This run uses the ASAP7 PDK with modified .lib files. The gates' delay, capacitance and power values were changed, so the results differ from those of the original ASAP7. The other PDK files (.lef, .gds, wire RC) are unchanged.

--- src/rtl/rr_scheduler.sv ---
// Four-input round-robin merger: pulls words from four source FIFOs into one
// stream under a small INIT/IDLE/ACTIVE/ERROR control FSM.
module rr_scheduler #(
   parameter int unsigned DATA_BITS = 10,
   parameter int unsigned ADDR_BITS = 3
) (
   input  logic                   clk,
   input  logic                   reset,
   input  logic                   init,
   input  logic [ADDR_BITS-1:0]   cfg_high_limit,
   input  logic [ADDR_BITS-1:0]   cfg_low_limit,
   input  logic [3:0]             fifo_empty_in,
   input  logic [3:0]             fifo_error_in,
   input  logic [4*DATA_BITS-1:0] fifo_data_in,
   input  logic                   dest_almost_full,
   output logic [3:0]             fifo_read_out,
   output logic [ADDR_BITS-1:0]   high_limit_out,
   output logic [ADDR_BITS-1:0]   low_limit_out,
   output logic [DATA_BITS-1:0]   data_out,
   output logic                   valid_out,
   output logic [1:0]             state_out,
   output logic                   cfg_error_out,
   output logic                   error_out,
   output logic [7:0]             grant_count_out
);

   typedef enum logic [1:0] {
      ST_INIT   = 2'd0,
      ST_IDLE   = 2'd1,
      ST_ACTIVE = 2'd2,
      ST_ERROR  = 2'd3
   } state_t;

   state_t     state, next_state;
   logic [1:0] last_grant;
   logic [1:0] rd_sel;
   logic [3:0] prev_read;
   logic [1:0] cand;
   logic [1:0] grant_idx;
   logic       grant_found;
   logic       read_ok;

   always_comb begin
      next_state = state;
      case (state)
         ST_INIT:
            if (!init && (cfg_low_limit < cfg_high_limit)) next_state = ST_IDLE;
         ST_IDLE:
            if (|fifo_error_in)       next_state = ST_ERROR;
            else if (init)            next_state = ST_INIT;
            else if (!(&fifo_empty_in)) next_state = ST_ACTIVE;
         ST_ACTIVE:
            if (|fifo_error_in)       next_state = ST_ERROR;
            else if (init)            next_state = ST_INIT;
            else if (&fifo_empty_in)  next_state = ST_IDLE;
         default:
            next_state = ST_ERROR;
      endcase
   end

   // Search starts one past the last grant; a port read last cycle is skipped.
   always_comb begin
      grant_found = 1'b0;
      grant_idx   = last_grant;
      cand        = last_grant;
      for (int unsigned k = 1; k <= 4; k++) begin
         cand = 2'(last_grant + 2'(k));
         if (!grant_found && !fifo_empty_in[cand] && !prev_read[cand]) begin
            grant_found = 1'b1;
            grant_idx   = cand;
         end
      end
      read_ok = (state == ST_ACTIVE) && (next_state == ST_ACTIVE) &&
                !dest_almost_full && !reset;
      fifo_read_out = '0;
      if (read_ok && grant_found) fifo_read_out[grant_idx] = 1'b1;
   end

   always_ff @(posedge clk) begin
      if (reset) begin
         state           <= ST_INIT;
         prev_read       <= '0;
         valid_out       <= 1'b0;
         rd_sel          <= '0;
         last_grant      <= 2'd3;
         grant_count_out <= '0;
         high_limit_out  <= '0;
         low_limit_out   <= '0;
      end else begin
         state     <= next_state;
         prev_read <= fifo_read_out;
         // An issued read always completes next cycle, whatever the FSM does.
         valid_out <= |fifo_read_out;
         if (state == ST_INIT) begin
            high_limit_out <= cfg_high_limit;
            low_limit_out  <= cfg_low_limit;
         end
         if (|fifo_read_out) begin
            rd_sel          <= grant_idx;
            last_grant      <= grant_idx;
            grant_count_out <= grant_count_out + 8'd1;
         end
      end
   end

   // Source FIFOs present read data the cycle after the strobe.
   assign data_out      = valid_out ? fifo_data_in[rd_sel*DATA_BITS +: DATA_BITS] : '0;
   assign state_out     = state;
   assign error_out     = (state == ST_ERROR);
   assign cfg_error_out = (state == ST_INIT) && (cfg_low_limit >= cfg_high_limit);

endmodule

--- config.mk ---
export PLATFORM = asap7
export DESIGN_NAME = rr_scheduler
export DESIGN_NICKNAME = d
export VERILOG_FILES = /design/src/rtl/rr_scheduler.sv
export SDC_FILE = /design/constraint.sdc
export NUM_CORES = 1
export LEC_CHECK = 0
export CAP_MARGIN = 20
export CORE_MARGIN = 1
export CORE_UTILIZATION = 30
export CORNER = TC
export CTS_BUF_LIST = BUFx8_ASAP7_75t_R
export DETAILED_ROUTE_END_ITERATION = 8
export DONT_BUFFER_PORTS = 1
export SLEW_MARGIN = 5
export SYNTH_ARGS = -nofsm -noshare
export SYNTH_HDL_FRONTEND = slang
export SYNTH_SLANG_ARGS = --single-unit
export TC_NLDM_LIB_FILES = /design/modified/asap7sc7p5t_AO_RVT_TT_nldm_211120.lib /design/modified/asap7sc7p5t_INVBUF_RVT_TT_nldm_220122.lib /design/modified/asap7sc7p5t_OA_RVT_TT_nldm_211120.lib /design/modified/asap7sc7p5t_SIMPLE_RVT_TT_nldm_211120.lib /design/modified/asap7sc7p5t_SEQ_RVT_TT_nldm_220123.lib
--- constraint.sdc ---
# times in ps, capacitances in fF
create_clock -name clk -period 1430 [get_ports clk]
set_input_delay 286 -clock clk [delete_from_list [all_inputs] [get_ports clk]]
set_output_delay 286 -clock clk [all_outputs]
set_load 3 [all_outputs]
--- asap7_excerpts/config.mk ---
# From asap7/config.mk (excerpt)
# A value set with ?= is a default, which the design's own settings replace.
export DONT_USE_CELLS          = *x1p*_ASAP7* *xp*_ASAP7*
export DONT_USE_CELLS          += SDF* ICG*
export PLACE_DENSITY ?= 0.60
export MIN_ROUTING_LAYER       ?= M2
export MIN_CLK_ROUTING_LAYER   ?= M4
export MAX_ROUTING_LAYER       ?= M7
--- asap7_excerpts/tech.lef ---
# From asap7/lef/asap7_tech_1x_201209.lef (excerpt)
LAYER M2
  TYPE ROUTING ;
  DIRECTION HORIZONTAL ;
  WIDTH 0.018 ;
  PITCH 0.045 0.036 ;
END M2
LAYER M3
  TYPE ROUTING ;
  DIRECTION VERTICAL ;
  PITCH 0.036 ;
  WIDTH 0.018 ;
END M3
LAYER M4
  TYPE ROUTING ;
  DIRECTION HORIZONTAL ;
  PITCH 0.048 ;
  WIDTH 0.024 ;
END M4
LAYER M5
  TYPE ROUTING ;
  DIRECTION VERTICAL ;
  PITCH 0.048 ;
  WIDTH 0.024 ;
END M5
LAYER M6
  TYPE ROUTING ;
  DIRECTION HORIZONTAL ;
  PITCH 0.064 ;
  WIDTH 0.032 ;
END M6
LAYER M7
  TYPE ROUTING ;
  DIRECTION VERTICAL ;
  PITCH 0.064 ;
  WIDTH 0.032 ;
  TYPE ROUTING ;
  DIRECTION VERTICAL ;
END M7
# From asap7/lef/asap7sc7p5t_28_R_1x_220121a.lef (excerpt)
SITE asap7sc7p5t
  CLASS CORE ;
  SIZE 0.054 BY 0.270 ;
END asap7sc7p5t
--- asap7_excerpts/setRC.tcl ---
# From asap7/setRC.tcl (excerpt)
# kohm/um and fF/um, for estimates until the routed wires are extracted.
set_layer_rc -layer M2 -resistance 4.62311E-02 -capacitance 1.84542E-01
set_layer_rc -layer M3 -resistance 3.63251E-02 -capacitance 1.53955E-01
set_layer_rc -layer M4 -resistance 2.03083E-02 -capacitance 1.89434E-01
set_layer_rc -layer M5 -resistance 1.93005E-02 -capacitance 1.71593E-01
set_layer_rc -layer M6 -resistance 1.18619E-02 -capacitance 1.76146E-01
set_layer_rc -layer M7 -resistance 1.25311E-02 -capacitance 1.47030E-01
set_wire_rc -signal -resistance 3.23151E-02 -capacitance 1.73323E-01
set_wire_rc -clock -resistance 5.13971E-02 -capacitance 1.44549E-01
--- asap7_excerpts/modified/cells.lib ---
/* modified .lib (not the original values) */
/* Excerpt of the modified library that the flow read. Cells: for some kinds of gate, the type with
   the most instances after synthesis of the first run. It also covers part of the worst setup path
   after layout of the first run. Delay tables are given for some arcs of that path, cut to the rows
   and columns near its slews and loads. Where several tables fit an arc's edges, the slowest sets
   its delay; tables that set no delay on this path are left out. The other tables are samples, cut
   to their first index points. All files have the units and conditions of the first. Other cells,
   attributes and tables are omitted. */
/* /design/modified/asap7sc7p5t_AO_RVT_TT_nldm_211120.lib (modified) */
library (asap7sc7p5t_AO_RVT_TT_nldm_211120) {
  delay_model : table_lookup;
  capacitive_load_unit (1,ff);
  leakage_power_unit : "1pW";
  time_unit : "1ps";
  voltage_unit : "1V";
  nom_voltage : 0.7;
  lu_table_template (delay_template_7x7_x1) {
    variable_1 : input_net_transition;
    variable_2 : total_output_net_capacitance;
  }
  power_lut_template (power_template_7x7_x1) {
    variable_1 : input_transition_time;
    variable_2 : total_output_net_capacitance;
  }
  cell (AO21x1_ASAP7_75t_R) {
    area : 0.08748;
    leakage_power () {
      value : 117.693;
    }
    pin (Y) {
      direction : output;
      function : "(A1 * A2) + (B)";
      timing () {
        related_pin : "A1";
        timing_sense : positive_unate;
        timing_type : combinational;
        cell_rise (delay_template_7x7_x1) {
          index_1 ("5, 10, 20");
          index_2 ("0.72, 1.44");
          values ( \
            "21.0356, 25.1644", \
            "22.4334, 26.5601", \
            "25.0009, 29.132" \
          );
        }
      }
      internal_power () {
        related_pin : "B";
        when : "(!A1 * !A2)";
        rise_power (power_template_7x7_x1) {
          index_1 ("5, 10");
          index_2 ("0.72, 1.44");
          values ( \
            "0.0960184, 0.0998697", \
            "0.0920664, 0.0957001" \
          );
        }
      }
    }
    pin (A1) {
      direction : input;
      capacitance : 0.728393;
    }
    pin (A2) {
      direction : input;
      capacitance : 0.746726;
    }
    pin (B) {
      direction : input;
      capacitance : 0.747665;
    }
  }
}
/* /design/modified/asap7sc7p5t_INVBUF_RVT_TT_nldm_220122.lib (modified) */
library (asap7sc7p5t_INVBUF_RVT_TT_nldm_211120) {
  lu_table_template (delay_template_7x7_x1) {
    variable_1 : input_net_transition;
    variable_2 : total_output_net_capacitance;
  }
  cell (BUFx2_ASAP7_75t_R) {
    area : 0.0729;
    leakage_power () {
      value : 110.505;
    }
    pin (Y) {
      direction : output;
      function : "A";
      timing () {
        related_pin : "A";
        timing_sense : positive_unate;
        timing_type : combinational;
        cell_rise (delay_template_7x7_x1) {
          index_1 ("5, 10, 20");
          index_2 ("1.44, 2.88, 5.76");
          values ( \
            "20.9097, 25.0035, 32.3806", \
            "23.1046, 27.1124, 34.6247", \
            "27.0934, 31.1283, 38.4728" \
          );
        }
      }
    }
    pin (A) {
      direction : input;
      capacitance : 0.560993;
    }
  }
  cell (INVx1_ASAP7_75t_R) {
    area : 0.04374;
    leakage_power () {
      value : 25.5794;
    }
    pin (Y) {
      direction : output;
      function : "!A";
      timing () {
        related_pin : "A";
        timing_sense : negative_unate;
        timing_type : combinational;
        cell_rise (delay_template_7x7_x1) {
          index_1 ("5, 10, 20");
          index_2 ("0.72, 1.44");
          values ( \
            "6.69994, 9.54601", \
            "8.43838, 11.2674", \
            "11.2454, 14.8105" \
          );
        }
      }
    }
    pin (A) {
      direction : input;
      capacitance : 0.762511;
    }
  }
}
/* /design/modified/asap7sc7p5t_OA_RVT_TT_nldm_211120.lib (modified) */
library (asap7sc7p5t_OA_RVT_TT_nldm_211120) {
  lu_table_template (delay_template_7x7_x1) {
    variable_1 : input_net_transition;
    variable_2 : total_output_net_capacitance;
  }
  power_lut_template (power_template_7x7_x1) {
    variable_1 : input_transition_time;
    variable_2 : total_output_net_capacitance;
  }
  cell (OA211x2_ASAP7_75t_R) {
    area : 0.11664;
    leakage_power () {
      value : 112.497;
    }
    pin (Y) {
      direction : output;
      function : "(A1 * B * C) + (A2 * B * C)";
      timing () {
        related_pin : "B";
        timing_sense : positive_unate;
        timing_type : combinational;
        when : "(A1 * !A2 * C)";
        cell_rise (delay_template_7x7_x1) {
          index_1 ("40, 80, 160");
          index_2 ("1.44, 2.88, 5.76");
          values ( \
            "50.7963, 56.648, 66.6632", \
            "60.374, 66.5224, 76.6812", \
            "73.7836, 80.209, 90.5711" \
          );
        }
      }
      internal_power () {
        related_pin : "C";
        when : "(!A1 * A2 * B)";
        rise_power (power_template_7x7_x1) {
          index_1 ("5, 10");
          index_2 ("1.44, 2.88, 5.76");
          values ( \
            "0.12954, 0.133795, 0.139232", \
            "0.128183, 0.132534, 0.138344" \
          );
        }
      }
    }
    pin (A1) {
      direction : input;
      capacitance : 0.492973;
    }
    pin (A2) {
      direction : input;
      capacitance : 0.522077;
    }
    pin (B) {
      direction : input;
      capacitance : 0.39775;
    }
    pin (C) {
      direction : input;
      capacitance : 0.408499;
    }
  }
}
/* /design/modified/asap7sc7p5t_SIMPLE_RVT_TT_nldm_211120.lib (modified) */
library (asap7sc7p5t_SIMPLE_RVT_TT_nldm_211120) {
  lu_table_template (delay_template_7x7_x1) {
    variable_1 : input_net_transition;
    variable_2 : total_output_net_capacitance;
  }
  cell (AND2x2_ASAP7_75t_R) {
    area : 0.08748;
    leakage_power () {
      value : 116.833;
    }
    pin (Y) {
      direction : output;
      function : "(A * B)";
    }
    pin (A) {
      direction : input;
      capacitance : 0.536492;
    }
    pin (B) {
      direction : input;
      capacitance : 0.584217;
    }
  }
  cell (AND2x4_ASAP7_75t_R) {
    area : 0.1458;
    pin (Y) {
      direction : output;
      function : "(A * B)";
      timing () {
        related_pin : "A";
        timing_sense : positive_unate;
        timing_type : combinational;
        cell_fall (delay_template_7x7_x1) {
          index_1 ("40, 80");
          index_2 ("2.88, 5.76");
          values ( \
            "47.4829, 52.1687", \
            "61.851, 67.036" \
          );
        }
      }
    }
    pin (A) {
      direction : input;
      capacitance : 1.13533;
    }
    pin (B) {
      direction : input;
      capacitance : 1.09492;
    }
  }
  cell (NAND2x1_ASAP7_75t_R) {
    area : 0.08748;
    leakage_power () {
      value : 52.9166;
    }
    pin (Y) {
      direction : output;
      function : "(!A) + (!B)";
      timing () {
        related_pin : "A";
        timing_sense : negative_unate;
        timing_type : combinational;
        cell_rise (delay_template_7x7_x1) {
          index_1 ("5, 10, 20");
          index_2 ("0.72, 1.44, 2.88");
          values ( \
            "12.6601, 16.2764, 23.3298", \
            "14.7528, 18.4879, 25.5178", \
            "19.2159, 22.8805, 29.9975" \
          );
        }
      }
    }
    pin (A) {
      direction : input;
      capacitance : 1.19812;
    }
    pin (B) {
      direction : input;
      capacitance : 1.1983;
    }
  }
  cell (NOR2x1_ASAP7_75t_R) {
    area : 0.08748;
    leakage_power () {
      value : 45.1345;
    }
    pin (Y) {
      direction : output;
      function : "(!A * !B)";
      timing () {
        related_pin : "B";
        timing_sense : negative_unate;
        timing_type : combinational;
        cell_rise (delay_template_7x7_x1) {
          index_1 ("80, 160, 320");
          index_2 ("1.44, 2.88");
          values ( \
            "35.8469, 49.3691", \
            "46.0788, 64.4809", \
            "58.5937, 83.2433" \
          );
        }
      }
    }
    pin (A) {
      direction : input;
      capacitance : 1.1015;
    }
    pin (B) {
      direction : input;
      capacitance : 1.1189;
    }
  }
  cell (OR2x2_ASAP7_75t_R) {
    area : 0.08748;
    leakage_power () {
      value : 153.19;
    }
    pin (Y) {
      direction : output;
      function : "(A) + (B)";
    }
    pin (A) {
      direction : input;
      capacitance : 0.749941;
    }
    pin (B) {
      direction : input;
      capacitance : 0.770731;
    }
  }
  cell (OR3x2_ASAP7_75t_R) {
    area : 0.10206;
    pin (Y) {
      direction : output;
      function : "(A) + (B) + (C)";
      timing () {
        related_pin : "C";
        timing_sense : positive_unate;
        timing_type : combinational;
        cell_fall (delay_template_7x7_x1) {
          index_1 ("20, 40");
          index_2 ("11.52, 23.04");
          values ( \
            "101.463, 134.869", \
            "107.896, 141.312" \
          );
        }
      }
    }
    pin (A) {
      direction : input;
      capacitance : 0.875361;
    }
    pin (B) {
      direction : input;
      capacitance : 0.815646;
    }
    pin (C) {
      direction : input;
      capacitance : 0.859096;
    }
  }
  cell (XNOR2x2_ASAP7_75t_R) {
    area : 0.16038;
    leakage_power () {
      value : 255.46;
    }
    pin (Y) {
      direction : output;
      function : "(A * B) + (!A * !B)";
      timing () {
        related_pin : "A";
        timing_sense : positive_unate;
        timing_type : combinational;
        when : "B";
        cell_rise (delay_template_7x7_x1) {
          index_1 ("5, 10");
          index_2 ("1.44, 2.88");
          values ( \
            "36.8678, 43.0897", \
            "38.8116, 45.0328" \
          );
        }
      }
    }
    pin (A) {
      direction : input;
      capacitance : 0.962928;
    }
    pin (B) {
      direction : input;
      capacitance : 0.930945;
    }
  }
}
/* /design/modified/asap7sc7p5t_SEQ_RVT_TT_nldm_220123.lib (modified) */
library (asap7sc7p5t_SEQ_RVT_TT_nldm_220123) {
  lu_table_template (delay_template_7x7) {
    variable_1 : input_net_transition;
    variable_2 : total_output_net_capacitance;
  }
  power_lut_template (passive_power_template_7x1) {
    variable_1 : input_transition_time;
  }
  cell (DFFHQNx1_ASAP7_75t_R) {
    area : 0.2916;
    leakage_power () {
      value : 209.061;
    }
    pin (QN) {
      direction : output;
      function : "IQN";
      timing () {
        related_pin : "CLK";
        timing_sense : non_unate;
        timing_type : rising_edge;
        cell_rise (delay_template_7x7) {
          index_1 ("5, 10, 20");
          index_2 ("0.72, 1.44");
          values ( \
            "53.9184, 59.5223", \
            "55.903, 61.5132", \
            "59.65, 65.2618" \
          );
        }
      }
    }
    pin (CLK) {
      direction : input;
      capacitance : 0.68362;
      internal_power () {
        when : "(!D * !QN)";
        fall_power (passive_power_template_7x1) {
          index_1 ("5, 10");
          values ( \
            "0.671389, 0.667374" \
          );
        }
      }
    }
    pin (D) {
      direction : input;
      capacitance : 0.804704;
    }
    ff (IQN,IQNN) {
      clocked_on : "CLK";
      next_state : "!D";
    }
  }
}
(results with the modified .lib)
Use of the excerpt's cells after synthesis of the first run
{ "synth_cell_usage": {"columns": ["lib_cell", "n", "area_um2"], "rows": [
  ["INVx1", 31, 1.356],
  ["AO21x1", 28, 2.449],
  ["DFFHQNx1", 25, 7.290],
  ["OA211x2", 23, 2.683],
  ["AND2x2", 23, 2.012],
  ["OR2x2", 14, 1.225],
  ["NAND2x1", 12, 1.050],
  ["BUFx2", 9, 0.656],
  ["NOR2x1", 5, 0.437],
  ["XNOR2x2", 2, 0.321],
  ["AND2x4", 2, 0.292],
  ["OR3x2", 1, 0.102],
  ["types not in the excerpt (17)", 41, 4.432],
  ["total", 216, 24.305]
]} }

Worst setup path after layout of the first run, arc by arc
Loads are pin plus wire capacitance. Wire resistance can move a delay away from a plain table lookup.
{ "layout_launch": {"path_kind": "input to output", "port_arrival_ps": 286.0} }
{ "layout_arcs": {"columns": ["lib_cell", "arc", "edge_in_out", "input_wire_delay_ps", "in_slew_ps", "fanout", "output_load_fF", "arc_delay_ps"], "rows": [
  ["OR5x1", "D -> Y", "fall -> fall", 0.0, 0.1, 3, 3.16, 95.4],
  ["AND2x4", "A -> Y", "fall -> fall", 0.3, 57.8, 4, 3.30, 54.5],
  ["OR3x2", "C -> Y", "fall -> fall", 0.2, 22.1, 13, 14.86, 110.8],
  ["NOR2x1", "B -> Y", "fall -> rise", 2.3, 106.1, 4, 2.59, 51.1],
  ["OA211x2", "B -> Y", "rise -> rise", 0.4, 65.6, 1, 3.17, 63.9]
]} }
{ "layout_capture": {"arrival_ps": 665.2, "t_required_ps": 1144.0, "path_slack_ps": 478.8} }

(results with the modified .lib)
==> run summary, run 1 <==
routed wl M3 - 203 um
Clock transition at path regs - 25 ps
GRT Total Usage - 5.22%
fmax - 1.05 GHz
Final nets - 269
register area - 7.29 sq um
Die Wd - 11 um
CP Data Required Time - 1144 ps
Die Ht - 11 um
final instance area - 26.0 sq um
top cells by area, synth - DFFHQNx1 (30%), OA211x2 (11%), AO21x1 (10%)
Post-route DRC - 0
clock buffer depth - 2
largest net degree at the start of global routing - 22
number of global-route vias before repair - 1667
port bufs - 0
DP HPWL - 438 um
Synthesis Warnings - 1
Max-slew headroom - 43.3%
Syn Nets - 274
final hold viol count - 0
Site Rows - 33
share of cells above drive strength 1 - 35.7%
Synth cell types - 29
Setup Buffers After CTS - 0
htree depth - 1
Area Overhead vs Synth - 6.96%
Worst R2R Path Depth - 6
clock sink count - 25
Mapped Cells - 216
Worst Hold Class - reg -> reg
die area - 121 sq um
leakage - 18.4 nW
Synth top area share - 30.0%
DP Area - 25.4 sq um
Peak VDD IR - 0.543 mV
Non-Filler Instances - 276
initial drt markers - 30
Final TNS setup - 0 ps
mapped cell area - 24.3 sq um
post-synth top area cell - DFFHQNx1
total wire length - 537 um
crit path max fanout - 13
Initial Util - 30.4%
post-cts resize count - 0
Multi-input gate area - 14.8 sq um
vias - 1772
sequential cell area fraction in the yosys report - 30.0%
crit end category - output port
Num CTS Buffers - 3
WP data arrival - 665 ps
Via-to-Cell Ratio - 6.42
fin crit share - 66.5%
status - finished, final reports clean
fill cell count - 383
Congestion Overflow GR - 0
Avg Inst Size Synth - 0.113 sq um
power density over cell area - 2110 nW/um^2
M2 Wirelength - 211 um
Final min period - 951 ps
TritonCTS clock tree - built
IO Count - 91
M4 wire length - 101 um
clk_skew - 3.85 ps
clock root cell - BUFx8
worst setup path category - in -> out
CP Launch Type - input port
final setup fails - 0
post-route ant nets - 0
placed insts - 272
1st-pass router iterations - 3
Final Util - 32.5%
wire per inst - 1.95 um
Clk Latency, worst-skew pair - 60 ps
# diodes - 0
cell count of the worst hold path - 2
number of synthesized register bits - 25
MaxCap Viol Count - 0
first-pass GRT wire length - 820 um
core area - 79.9 sq um
GPL Wtd Cong - 0.522
Max Slew Vio Count - 0
Hold Buf Count CTS - 0
unrepaired setup endpoints after global routing - no
Slew @ Worst Pin - 181 ps
## worst paths after layout
check	start	end	slack, ps
setup / recovery	fifo_error_in[1]	fifo_read_out[1]	479
hold / removal	grant_count_out[7]	grant_count_out[7]	100
setup reg to reg	state_out[1]	rd_sel[1]	887
hold reg to reg	grant_count_out[7]	grant_count_out[7]	100
## registers in the layout (all words and copies together), names as in the netlist
name	cells
prev_read	4
valid_out	1
low_limit_out	3
grant_count_out	8
state_out	2
high_limit_out	3
last_grant	2
rd_sel	2
## through the flow
stage	hold slack, ps	power, W	setup WS, ps
global route	104	0.0000564	466
global placement	99.4	0.0000414	483
finish	100	0.0000550	479
detailed placement	100	0.0000414	483
CTS	100	0.0000551	482
floorplan	92.4	0.0000407	517
## cells in the final DEF, fill, tap and decap left out, types with 2 or more instances in the layout
cell type	instances
INVx1	32
AO21x1	28
DFFHQNx1	25
AND2x2	23
OA211x2	23
OR2x2	14
NAND2x1	12
OAI21x1	8
AND3x1	7
OR3x1	7
NOR2x1	5
AND3x2	3
BUFx8	3
AOI22x1	2
OR5x1	2
AND2x4	2
OR4x1	2
XNOR2x2	2
## critical path: stages
cell     delay [ps]
OR5x1            95
AND2x4           55
OR3x2           111
NOR2x1           51
OA211x2          64
## logic make-up (layout without fill, tap and decap cells)
| logic type | Yosys count | in the layout | share of synthesized area (%) |
|---|---|---|---|
| xor gates and xnor gates | 2 | 2 | 1.32 |
| and+or+nand+nor | 81 | 81 | 30.8 |
| buffers and inverters | 42 | 36 | 9.12 |
| DFF | 25 | 25 | 30.0 |
| AOI/OAI and AO/OA | 66 | 66 | 28.8 |
## layout make-up
| type | instances | area share, % |
|---|---|---|
| inverters | 32 | 5.44 |
| clock buffers | 3 | 2.02 |
| flip-flops and latches | 25 | 28.0 |
| multi-input cells | 149 | 56.9 |
| clock inverters | 1 | 0.168 |
| well taps | 66 | 7.40 |
## cell usage after synthesis
master and number:
AND2x2 23, AND2x4 2, AND3x1 7, AND3x2 3, AND4x1 1, AO21x1 28
AO22x1 1, AO32x1 1, AOI211x1 1, AOI21x1 1, AOI22x1 2, BUFx2 9
BUFx6f 1, DFFHQNx1 25, INVx1 31, INVx2 1, NAND2x1 12, NAND2x2 1
NOR2x1 5, NOR2x2 1, OA211x2 23, OA21x2 1, OAI21x1 8, OR2x2 14
OR3x1 7, OR3x2 1, OR4x1 2, OR5x1 2, XNOR2x2 2
## where the power goes
| group | total, W | internal, W | switching, W |
|---|---|---|---|
| Sequential | 0.0000282 | 0.0000265 | 0.00000170 |
| Combinational | 0.0000122 | 0.00000487 | 0.00000735 |
| Clock | 0.0000146 | 0.00000634 | 0.00000821 |
## layer usage
layer	global-route usage [%]	part of all wire [%]
M3	8.51	38
M4	3.21	19
M2	12.5	39
M7	0	0
M5	1.65	3.7
M6	0	0
No activity file was read; power rests on OpenSTA's default activity.
==> run 2, diff against run 1 <==
Settings changed: ABC_AREA set to 1.
Clock period 1430 ps to 770 ps, I/O delays scaled along.
(results with the modified .lib)
==> run 2 against run 1 <==
Flip-flop and latch count did not move. Sequential share of layout area fell by 6.8 points. Design area rose by 32%. Clock power rose by 94%. Synthesized area rose by 34%. Count of clock-buffer cells in the layout did not move. Non-clock buffer count rose by 2. Utilization fell by 0.35 points. Routed wire length rose by 24%. Final cell count rose by 29%. Clock skew fell by 0.60 ps.
==> run summary, run 2 <==
clock buffer depth - 2 (unchanged)
status - finished, final reports clean (unchanged)
post-synth top area cell - DFFHQNx1 (unchanged)
Num CTS Buffers - 3 (unchanged)
GRT Total Usage - 5.25% (was 5.22%)
DP HPWL - 558 um (was 438 um)
worst setup path category - reg -> out (was in -> out)
core area - 106 sq um (was 79.9 sq um)
delay-heaviest family, CP - simple AND/OR/NAND/NOR gates (unchanged)
port bufs - 0 (unchanged)
Final TNS setup - 0 ps (unchanged)
GR Util M2 - 10.2% (was 12.5%)
Slowest cell on crit path - DFFHQNx1 (was OR3x2)
Synth cell types - 24 (was 29)
post-route ant nets - 0 (unchanged)
Post-synth ARST share - 0% (unchanged)
fill cell count - 505 (was 383)
clock sink count - 25 (unchanged)
Min Hold Slack - 85.2 ps (was 100 ps)
number of synthesized register bits - 25 (unchanged)
final setup fails - 0 (unchanged)
top cells by area, synth - DFFHQNx1 (22%), OA21x2 (19%), AOI21x1 (10%) (was DFFHQNx1 (30%), OA211x2 (11%), AO21x1 (10%))
1st-pass router iterations - 2 (was 3)
Top reg by flops - grant_count_out (unchanged)
initial drt markers - 17 (was 30)
IO Count - 91 (unchanged)
Max-slew headroom - 45.8% (was 43.3%)
Hold Buf Count CTS - 0 (unchanged)
Area Overhead vs Synth - 5.05% (was 6.96%)
Crit path buffers/inverters - 3 (was 0)
share of cells above drive strength 1 - 30.7% (was 35.7%)
die area - 154 sq um (was 121 sq um)
WP data arrival - 583 ps (was 665 ps)
Die Wd - 12.4 um (was 11 um)
Peak VDD IR - 0.998 mV (was 0.543 mV)
power density over cell area - 3210 nW/um^2 (was 2110 nW/um^2)
Syn Nets - 346 (was 274)
power consumption - 0.000110 W (was 0.0000550 W)
MaxCap Viol Count - 0 (unchanged)
Slew @ Worst Pin - 173 ps (was 181 ps)
Die Ht - 12.4 um (was 11 um)
M4 track demand over resource - 2.42% (was 3.21%)
max FFs per register - 8 (unchanged)
most common cell in the netlist - OA21x2 (was INVx1)
Synthesis Warnings - 1 (unchanged)
vias - 2224 (was 1772)
Non-Filler Instances - 356 (was 276)
Initial Util - 30.6% (was 30.4%)
CP Cell Sequence - INVx3, AOI21x1, NOR2x1, NAND2x1, AOI21x1, INVx1, NAND2x1, AOI21x1, NOR2x1, INVx1, NOR2x1 (was OR5x1, AND2x4, OR3x2, NOR2x1, OA211x2)
total wire length - 666 um (was 537 um)
GPL Wtd Cong - 0.548 (was 0.522)
biggest regs - grant_count_out x8, prev_read x4 (unchanged)
first-pass GRT wire length - 1050 um (was 820 um)
GRT M3 Usage - 10.5% (was 8.51%)
Congestion Overflow GR - 0 (unchanged)
crit end category - output port (unchanged)
leakage - 23.4 nW (was 18.4 nW)
CP peak stage delay - 133 ps (was 111 ps)
GR peak layer - M3 (was M2)
Clk Latency, worst-skew pair - 60 ps (about the same)
largest net degree at the start of global routing - 23 (was 22)
Post-route DRC - 0 (unchanged)
commonest non-fill, non-tap cell in the layout - OA21x2 (was INVx1)
number of global-route vias before repair - 2302 (was 1667)
CP Launch Type - flop (was input port)
Avg Inst Size Synth - 0.113 sq um (about the same)
most frequent cells in the layout - OA21x2 (62), INVx1 (45), AOI21x1 (28), NAND2x1 (28) (was INVx1 (32), AO21x1 (28), DFFHQNx1 (25), AND2x2 (23), OA211x2 (23))
sequential cell area fraction in the yosys report - 22.4% (was 30.0%)
Worst Hold Class - in -> reg (was reg -> reg)
unrepaired setup endpoints after global routing - no (unchanged)
Multi-input gate area - 21.9 sq um (was 14.8 sq um)
wire per inst - 1.87 um (was 1.95 um)
Mapped Cells - 288 (was 216)
placed insts - 352 (was 272)
Site Rows - 38 (was 33)
Setup Buffers After CTS - 0 (unchanged)
# diodes - 0 (unchanged)
mapped cell area - 32.6 sq um (was 24.3 sq um)
clock root cell - BUFx8 (unchanged)
Clock transition at path regs - 26 ps (was 25 ps)
CP Data Required Time - 616 ps (was 1144 ps)
htree depth - 1 (unchanged)
TritonCTS clock tree - built (unchanged)
Post-synth top flop - DFFHQNx1 (unchanged)
Final nets - 339 (was 269)
Synth top area share - 22.4% (was 30.0%)
register area - 7.29 sq um (unchanged)
post-cts resize count - 0 (unchanged)
Via-to-Cell Ratio - 6.25 (was 6.42)
fmax - 1.36 GHz
crit path max fanout - 10 (was 13)
clk_skew - 3.24 ps (was 3.85 ps)
fin crit share - 95.8%
final hold viol count - 0 (unchanged)
Max Slew Vio Count - 0 (unchanged)
Final min period - 737 ps
synth cell count leaders - OA21x2 (62), INVx1 (45), AOI21x1 (28), NAND2x1 (28) (was INVx1 (31), AO21x1 (28), DFFHQNx1 (25))
## run 2: cell types whose count changed after synthesis, moves of 12 or more
| cell | before | now |
|---|---|---|
| AND2x2 | 23 | 1 |
| AO21x1 | 28 | 12 |
| AOI21x1 | 1 | 28 |
| INVx1 | 31 | 45 |
| NAND2x1 | 12 | 28 |
| NOR2x1 | 5 | 25 |
| OA211x2 | 23 | 0 |
| OA21x2 | 1 | 62 |
| OAI21x1 | 8 | 20 |
| OR2x2 | 14 | 0 |
## run 2: cells by family (layout without fill, tap and decap cells)
group,count (synthesis),after routing,synth area share (%)
flops,25,25,22.4
compound gates,125,125,41.3
xor+xnor,9,9,4.43
simple gates,69,69,21.3
buf+inv,60,52,10.6
## run 2: metrics by stage
stage	area (sq um)	util, %	setup slack [ps]
after global placement	33.7	31.6	111
after detailed placement	33.7	31.6	102
after global routing	34.2	32.2	8.44
final	34.2	32.2	32.7
after CTS	34.2	32.2	33.5
after floorplan	32.6	-	159
## run 2: layout make-up
type,instances,area share (%)
inverter,46,5.96
clock inverter,1,0.213
multi-input combinational,203,63.9
tap,76,6.47
timing repair buffer,2,0.681
sequential,25,21.3
clock buffer,3,1.53
## run 2: worst register-to-register path: cells and delay by family (launching register included)
kind	cells	stage delay, ps
AND/OR/NAND/NOR	5	142
AO/OA/AOI/OAI	3	134
flip-flops	1	133
buffers and inverters	2	115
## run 2: per-layer routing
layer	wire [um]	vias up
M1	-	924
M2	235	1111
M3	298	135
M4	77	54
M5	55	0
M6	0	0
M7	0	-
## run 2: power breakdown
part | internal [W] | leakage [nW] | switching, W
sequential | 0.0000488 | 5.03 | 0.00000221
combinational | 0.00000997 | 17.8 | 0.0000208
clock | 0.0000121 | 0.619 | 0.0000162
total | 0.0000708 | 23.4 | 0.0000392
## run 2: final timing paths
path	slack, ps	startpoint	to	cells past startpoint
max	33	last_grant[0]	fifo_read_out[1]	11
min	85	reset	grant_count_out[2]	1
max reg2reg	234	last_grant[0]	grant_count_out[0]	10
min reg2reg	86	grant_count_out[6]	grant_count_out[6]	2
==> run 3, diff against run 2 <==
Settings changed: MAX_ROUTING_LAYER set to M5, SKIP_LAST_GASP set to 1.
(results with the modified .lib)
==> run 3 against run 2 <==
Worst setup slack improved by 2.3 ps. Design area barely moved. Global-route usage rose by 1.7 points. Sequential power barely moved. Sequential share of layout area barely moved. Largest cell class unchanged. Via count rose by 1.9%. Die area did not move.
==> run summary, run 3 (synthesis gave the netlist of run 2 again) <==
status - finished, final reports clean (unchanged)
port bufs - 0 (unchanged)
fill cell count - 532 (was 505)
GPL Wtd Cong - 0.584 (was 0.548)
commonest non-fill, non-tap cell in the layout - OA21x2 (unchanged)
Slew @ Worst Pin - 171 ps (was 173 ps)
Final nets - 339 (unchanged)
Site Rows - 38 (unchanged)
Slowest cell on crit path - DFFHQNx1 (unchanged)
crit path max fanout - 10 (unchanged)
Via-to-Cell Ratio - 6.37 (was 6.25)
first-pass GRT wire length - 1060 um (was 1050 um)
CP Launch Type - flop (unchanged)
1st-pass router iterations - 4 (was 2)
vias - 2267 (was 2224)
Clk Latency, worst-skew pair - 59 ps (was 60 ps)
max FFs per register - 8 (unchanged)
power density over cell area - 3180 nW/um^2 (was 3210 nW/um^2)
Crit path buffers/inverters - 3 (unchanged)
Final TNS setup - 0 ps (unchanged)
Clock transition at path regs - 25 ps (was 26 ps)
total wire length - 676 um (was 666 um)
Net Sw Power - 0.0000383 W (was 0.0000392 W)
final hold viol count - 0 (unchanged)
Hold Buf Count CTS - 0 (unchanged)
share of cells above drive strength 1 - 30.4% (was 30.7%)
MaxCap Viol Count - 0 (unchanged)
TritonCTS clock tree - built (unchanged)
clk_skew - 3.15 ps (was 3.24 ps)
Worst Hold Class - in -> reg (unchanged)
Setup Buffers After CTS - 0 (unchanged)
Die Ht - 12.4 um (unchanged)
sequential power share - 46.9% (was 46.3%)
cell count of the worst hold path - 1 (unchanged)
flop-to-flop setup slack - 233 ps (was 234 ps)
Worst R2R Path Depth - 10 (unchanged)
unrepaired setup endpoints after global routing - no (unchanged)
clock buffer depth - 2 (unchanged)
Congestion Overflow GR - 0 (unchanged)
post-cts resize count - 0 (unchanged)
placed insts - 352 (unchanged)
leakage - 23.4 nW (about the same)
GRT Total Usage - 6.97% (was 5.25%)
Hold Path Sink - grant_count_out[2] (unchanged)
Switching Share - 35.2% (was 35.6%)
CP peak stage delay - 132 ps (was 133 ps)
worst r2r dst - grant_count_out[0] (unchanged)
fin crit share - 95.5% (was 95.8%)
Peak VDD IR - 1.00 mV (was 0.998 mV)
Clock power frac - 24.8% (was 25.7%)
Max Slew Vio Count - 0 (unchanged)
Final Util - 32.2% (about the same)
Die Wd - 12.4 um (unchanged)
Post-route DRC - 0 (unchanged)
fmax - 1.36 GHz (about the same)
Top reg by flops - grant_count_out (unchanged)
wire per inst - 1.90 um (was 1.87 um)
number of global-route vias before repair - 2278 (was 2302)
Int Power - 0.0000705 W (was 0.0000708 W)
worst setup path category - reg -> out (unchanged)
final setup fails - 0 (unchanged)
initial drt markers - 29 (was 17)
largest net degree at the start of global routing - 23 (unchanged)
hold_sp - reset (unchanged)
Max-slew headroom - 46.5% (was 45.8%)
delay-heaviest family, CP - simple AND/OR/NAND/NOR gates (unchanged)
biggest regs - grant_count_out x8, prev_read x4 (unchanged)
WP data arrival - 581 ps (was 583 ps)
clock root cell - BUFx8 (unchanged)
CP Cell Sequence - INVx3, AOI21x1, NOR2x1, NAND2x1, AOI21x1, INVx1, NAND2x1, AOI21x1, NOR2x1, INVx1, NOR2x1 (unchanged)
most frequent cells in the layout - OA21x2 (62), INVx1 (46), AOI21x1 (28), NAND2x1 (28) (was OA21x2 (62), INVx1 (45), AOI21x1 (28), NAND2x1 (28))
crit end category - output port (unchanged)
die area - 154 sq um (unchanged)
Comb power frac - 28.3% (was 28.0%)
Num CTS Buffers - 3 (unchanged)
Final min period - 735 ps (was 737 ps)
IO Count - 91 (unchanged)
clock sink count - 25 (unchanged)
Area Overhead vs Synth - 4.96% (was 5.05%)
Non-Filler Instances - 356 (unchanged)
DP HPWL - 569 um (was 558 um)
core area - 106 sq um (unchanged)
htree depth - 1 (unchanged)
worst flop-to-flop path startpoint - last_grant[0] (unchanged)
Initial Util - 30.6% (unchanged)
CP Data Required Time - 616 ps (about the same)
post-route ant nets - 0 (unchanged)
# diodes - 0 (unchanged)
-- run 3: power groups by stage --
stage | combinational [W] | clock, W | sequential, W
after floorplan | 0.0000304 | 0 | 0.0000520
after global placement | 0.0000309 | 0 | 0.0000529
after detailed placement | 0.0000311 | 0 | 0.0000530
after CTS | 0.0000311 | 0.0000275 | 0.0000510
after global routing | 0.0000325 | 0.0000287 | 0.0000512
final | 0.0000309 | 0.0000270 | 0.0000510
-- run 3: worst max-delay path by stage --
stage,startpoint,to,slack (ps),cells past startpoint
finish,last_grant[0],fifo_read_out[1],35,11
global route,last_grant[0],fifo_read_out[1],13,11
CTS,last_grant[0],fifo_read_out[1],35,11
detailed placement,last_grant[0],fifo_read_out[1],104,11
global placement,last_grant[0],fifo_read_out[1],111,11
floorplan,fifo_empty_in[1],fifo_read_out[2],159,9
-- run 3: worst reg2reg max path, stage delays in order (launching register included) --
cell and delay [ps]:
DFFHQNx1 132, INVx3 57, AOI21x1 53, OAI21x1 34, NAND2x2 37, NAND2x2 23
NOR2x2 28, NOR2x2 37, BUFx3 57, AO21x1 49, NOR2x1 18
-- run 3: metrics by stage --
step	setup WS [ps]	cell area [sq um]	total power (W)	hold slack, ps
floorplan	159	32.6	0.0000824	84.6
global placement	111	33.7	0.0000839	85.3
detailed placement	104	33.7	0.0000840	86.8
CTS	34.8	34.2	0.000110	84.5
global route	12.9	34.2	0.000112	83.9
finish	35.0	34.2	0.000109	85.1
-- run 3: per-layer routing --
layer	track usage (%)	up-vias	wire, um
M1	-	924	-
M2	10.7	1157	247
M7	-	-	0
M6	-	0	0
M4	2.03	54	66
M5	2.97	0	60
M3	10.5	132	301
-- run 3: final cells by class --
cell class | count | area [sq um] | area share [%]
clock inverter | 1 | 0.0437 | 0.128
timing repair buffer | 2 | 0.233 | 0.682
tap | 76 | 2.22 | 6.48
sequential | 25 | 7.29 | 21.3
inverter | 46 | 2.04 | 5.97
multi-input combinational | 203 | 21.9 | 63.9
clock buffer | 3 | 0.525 | 1.53
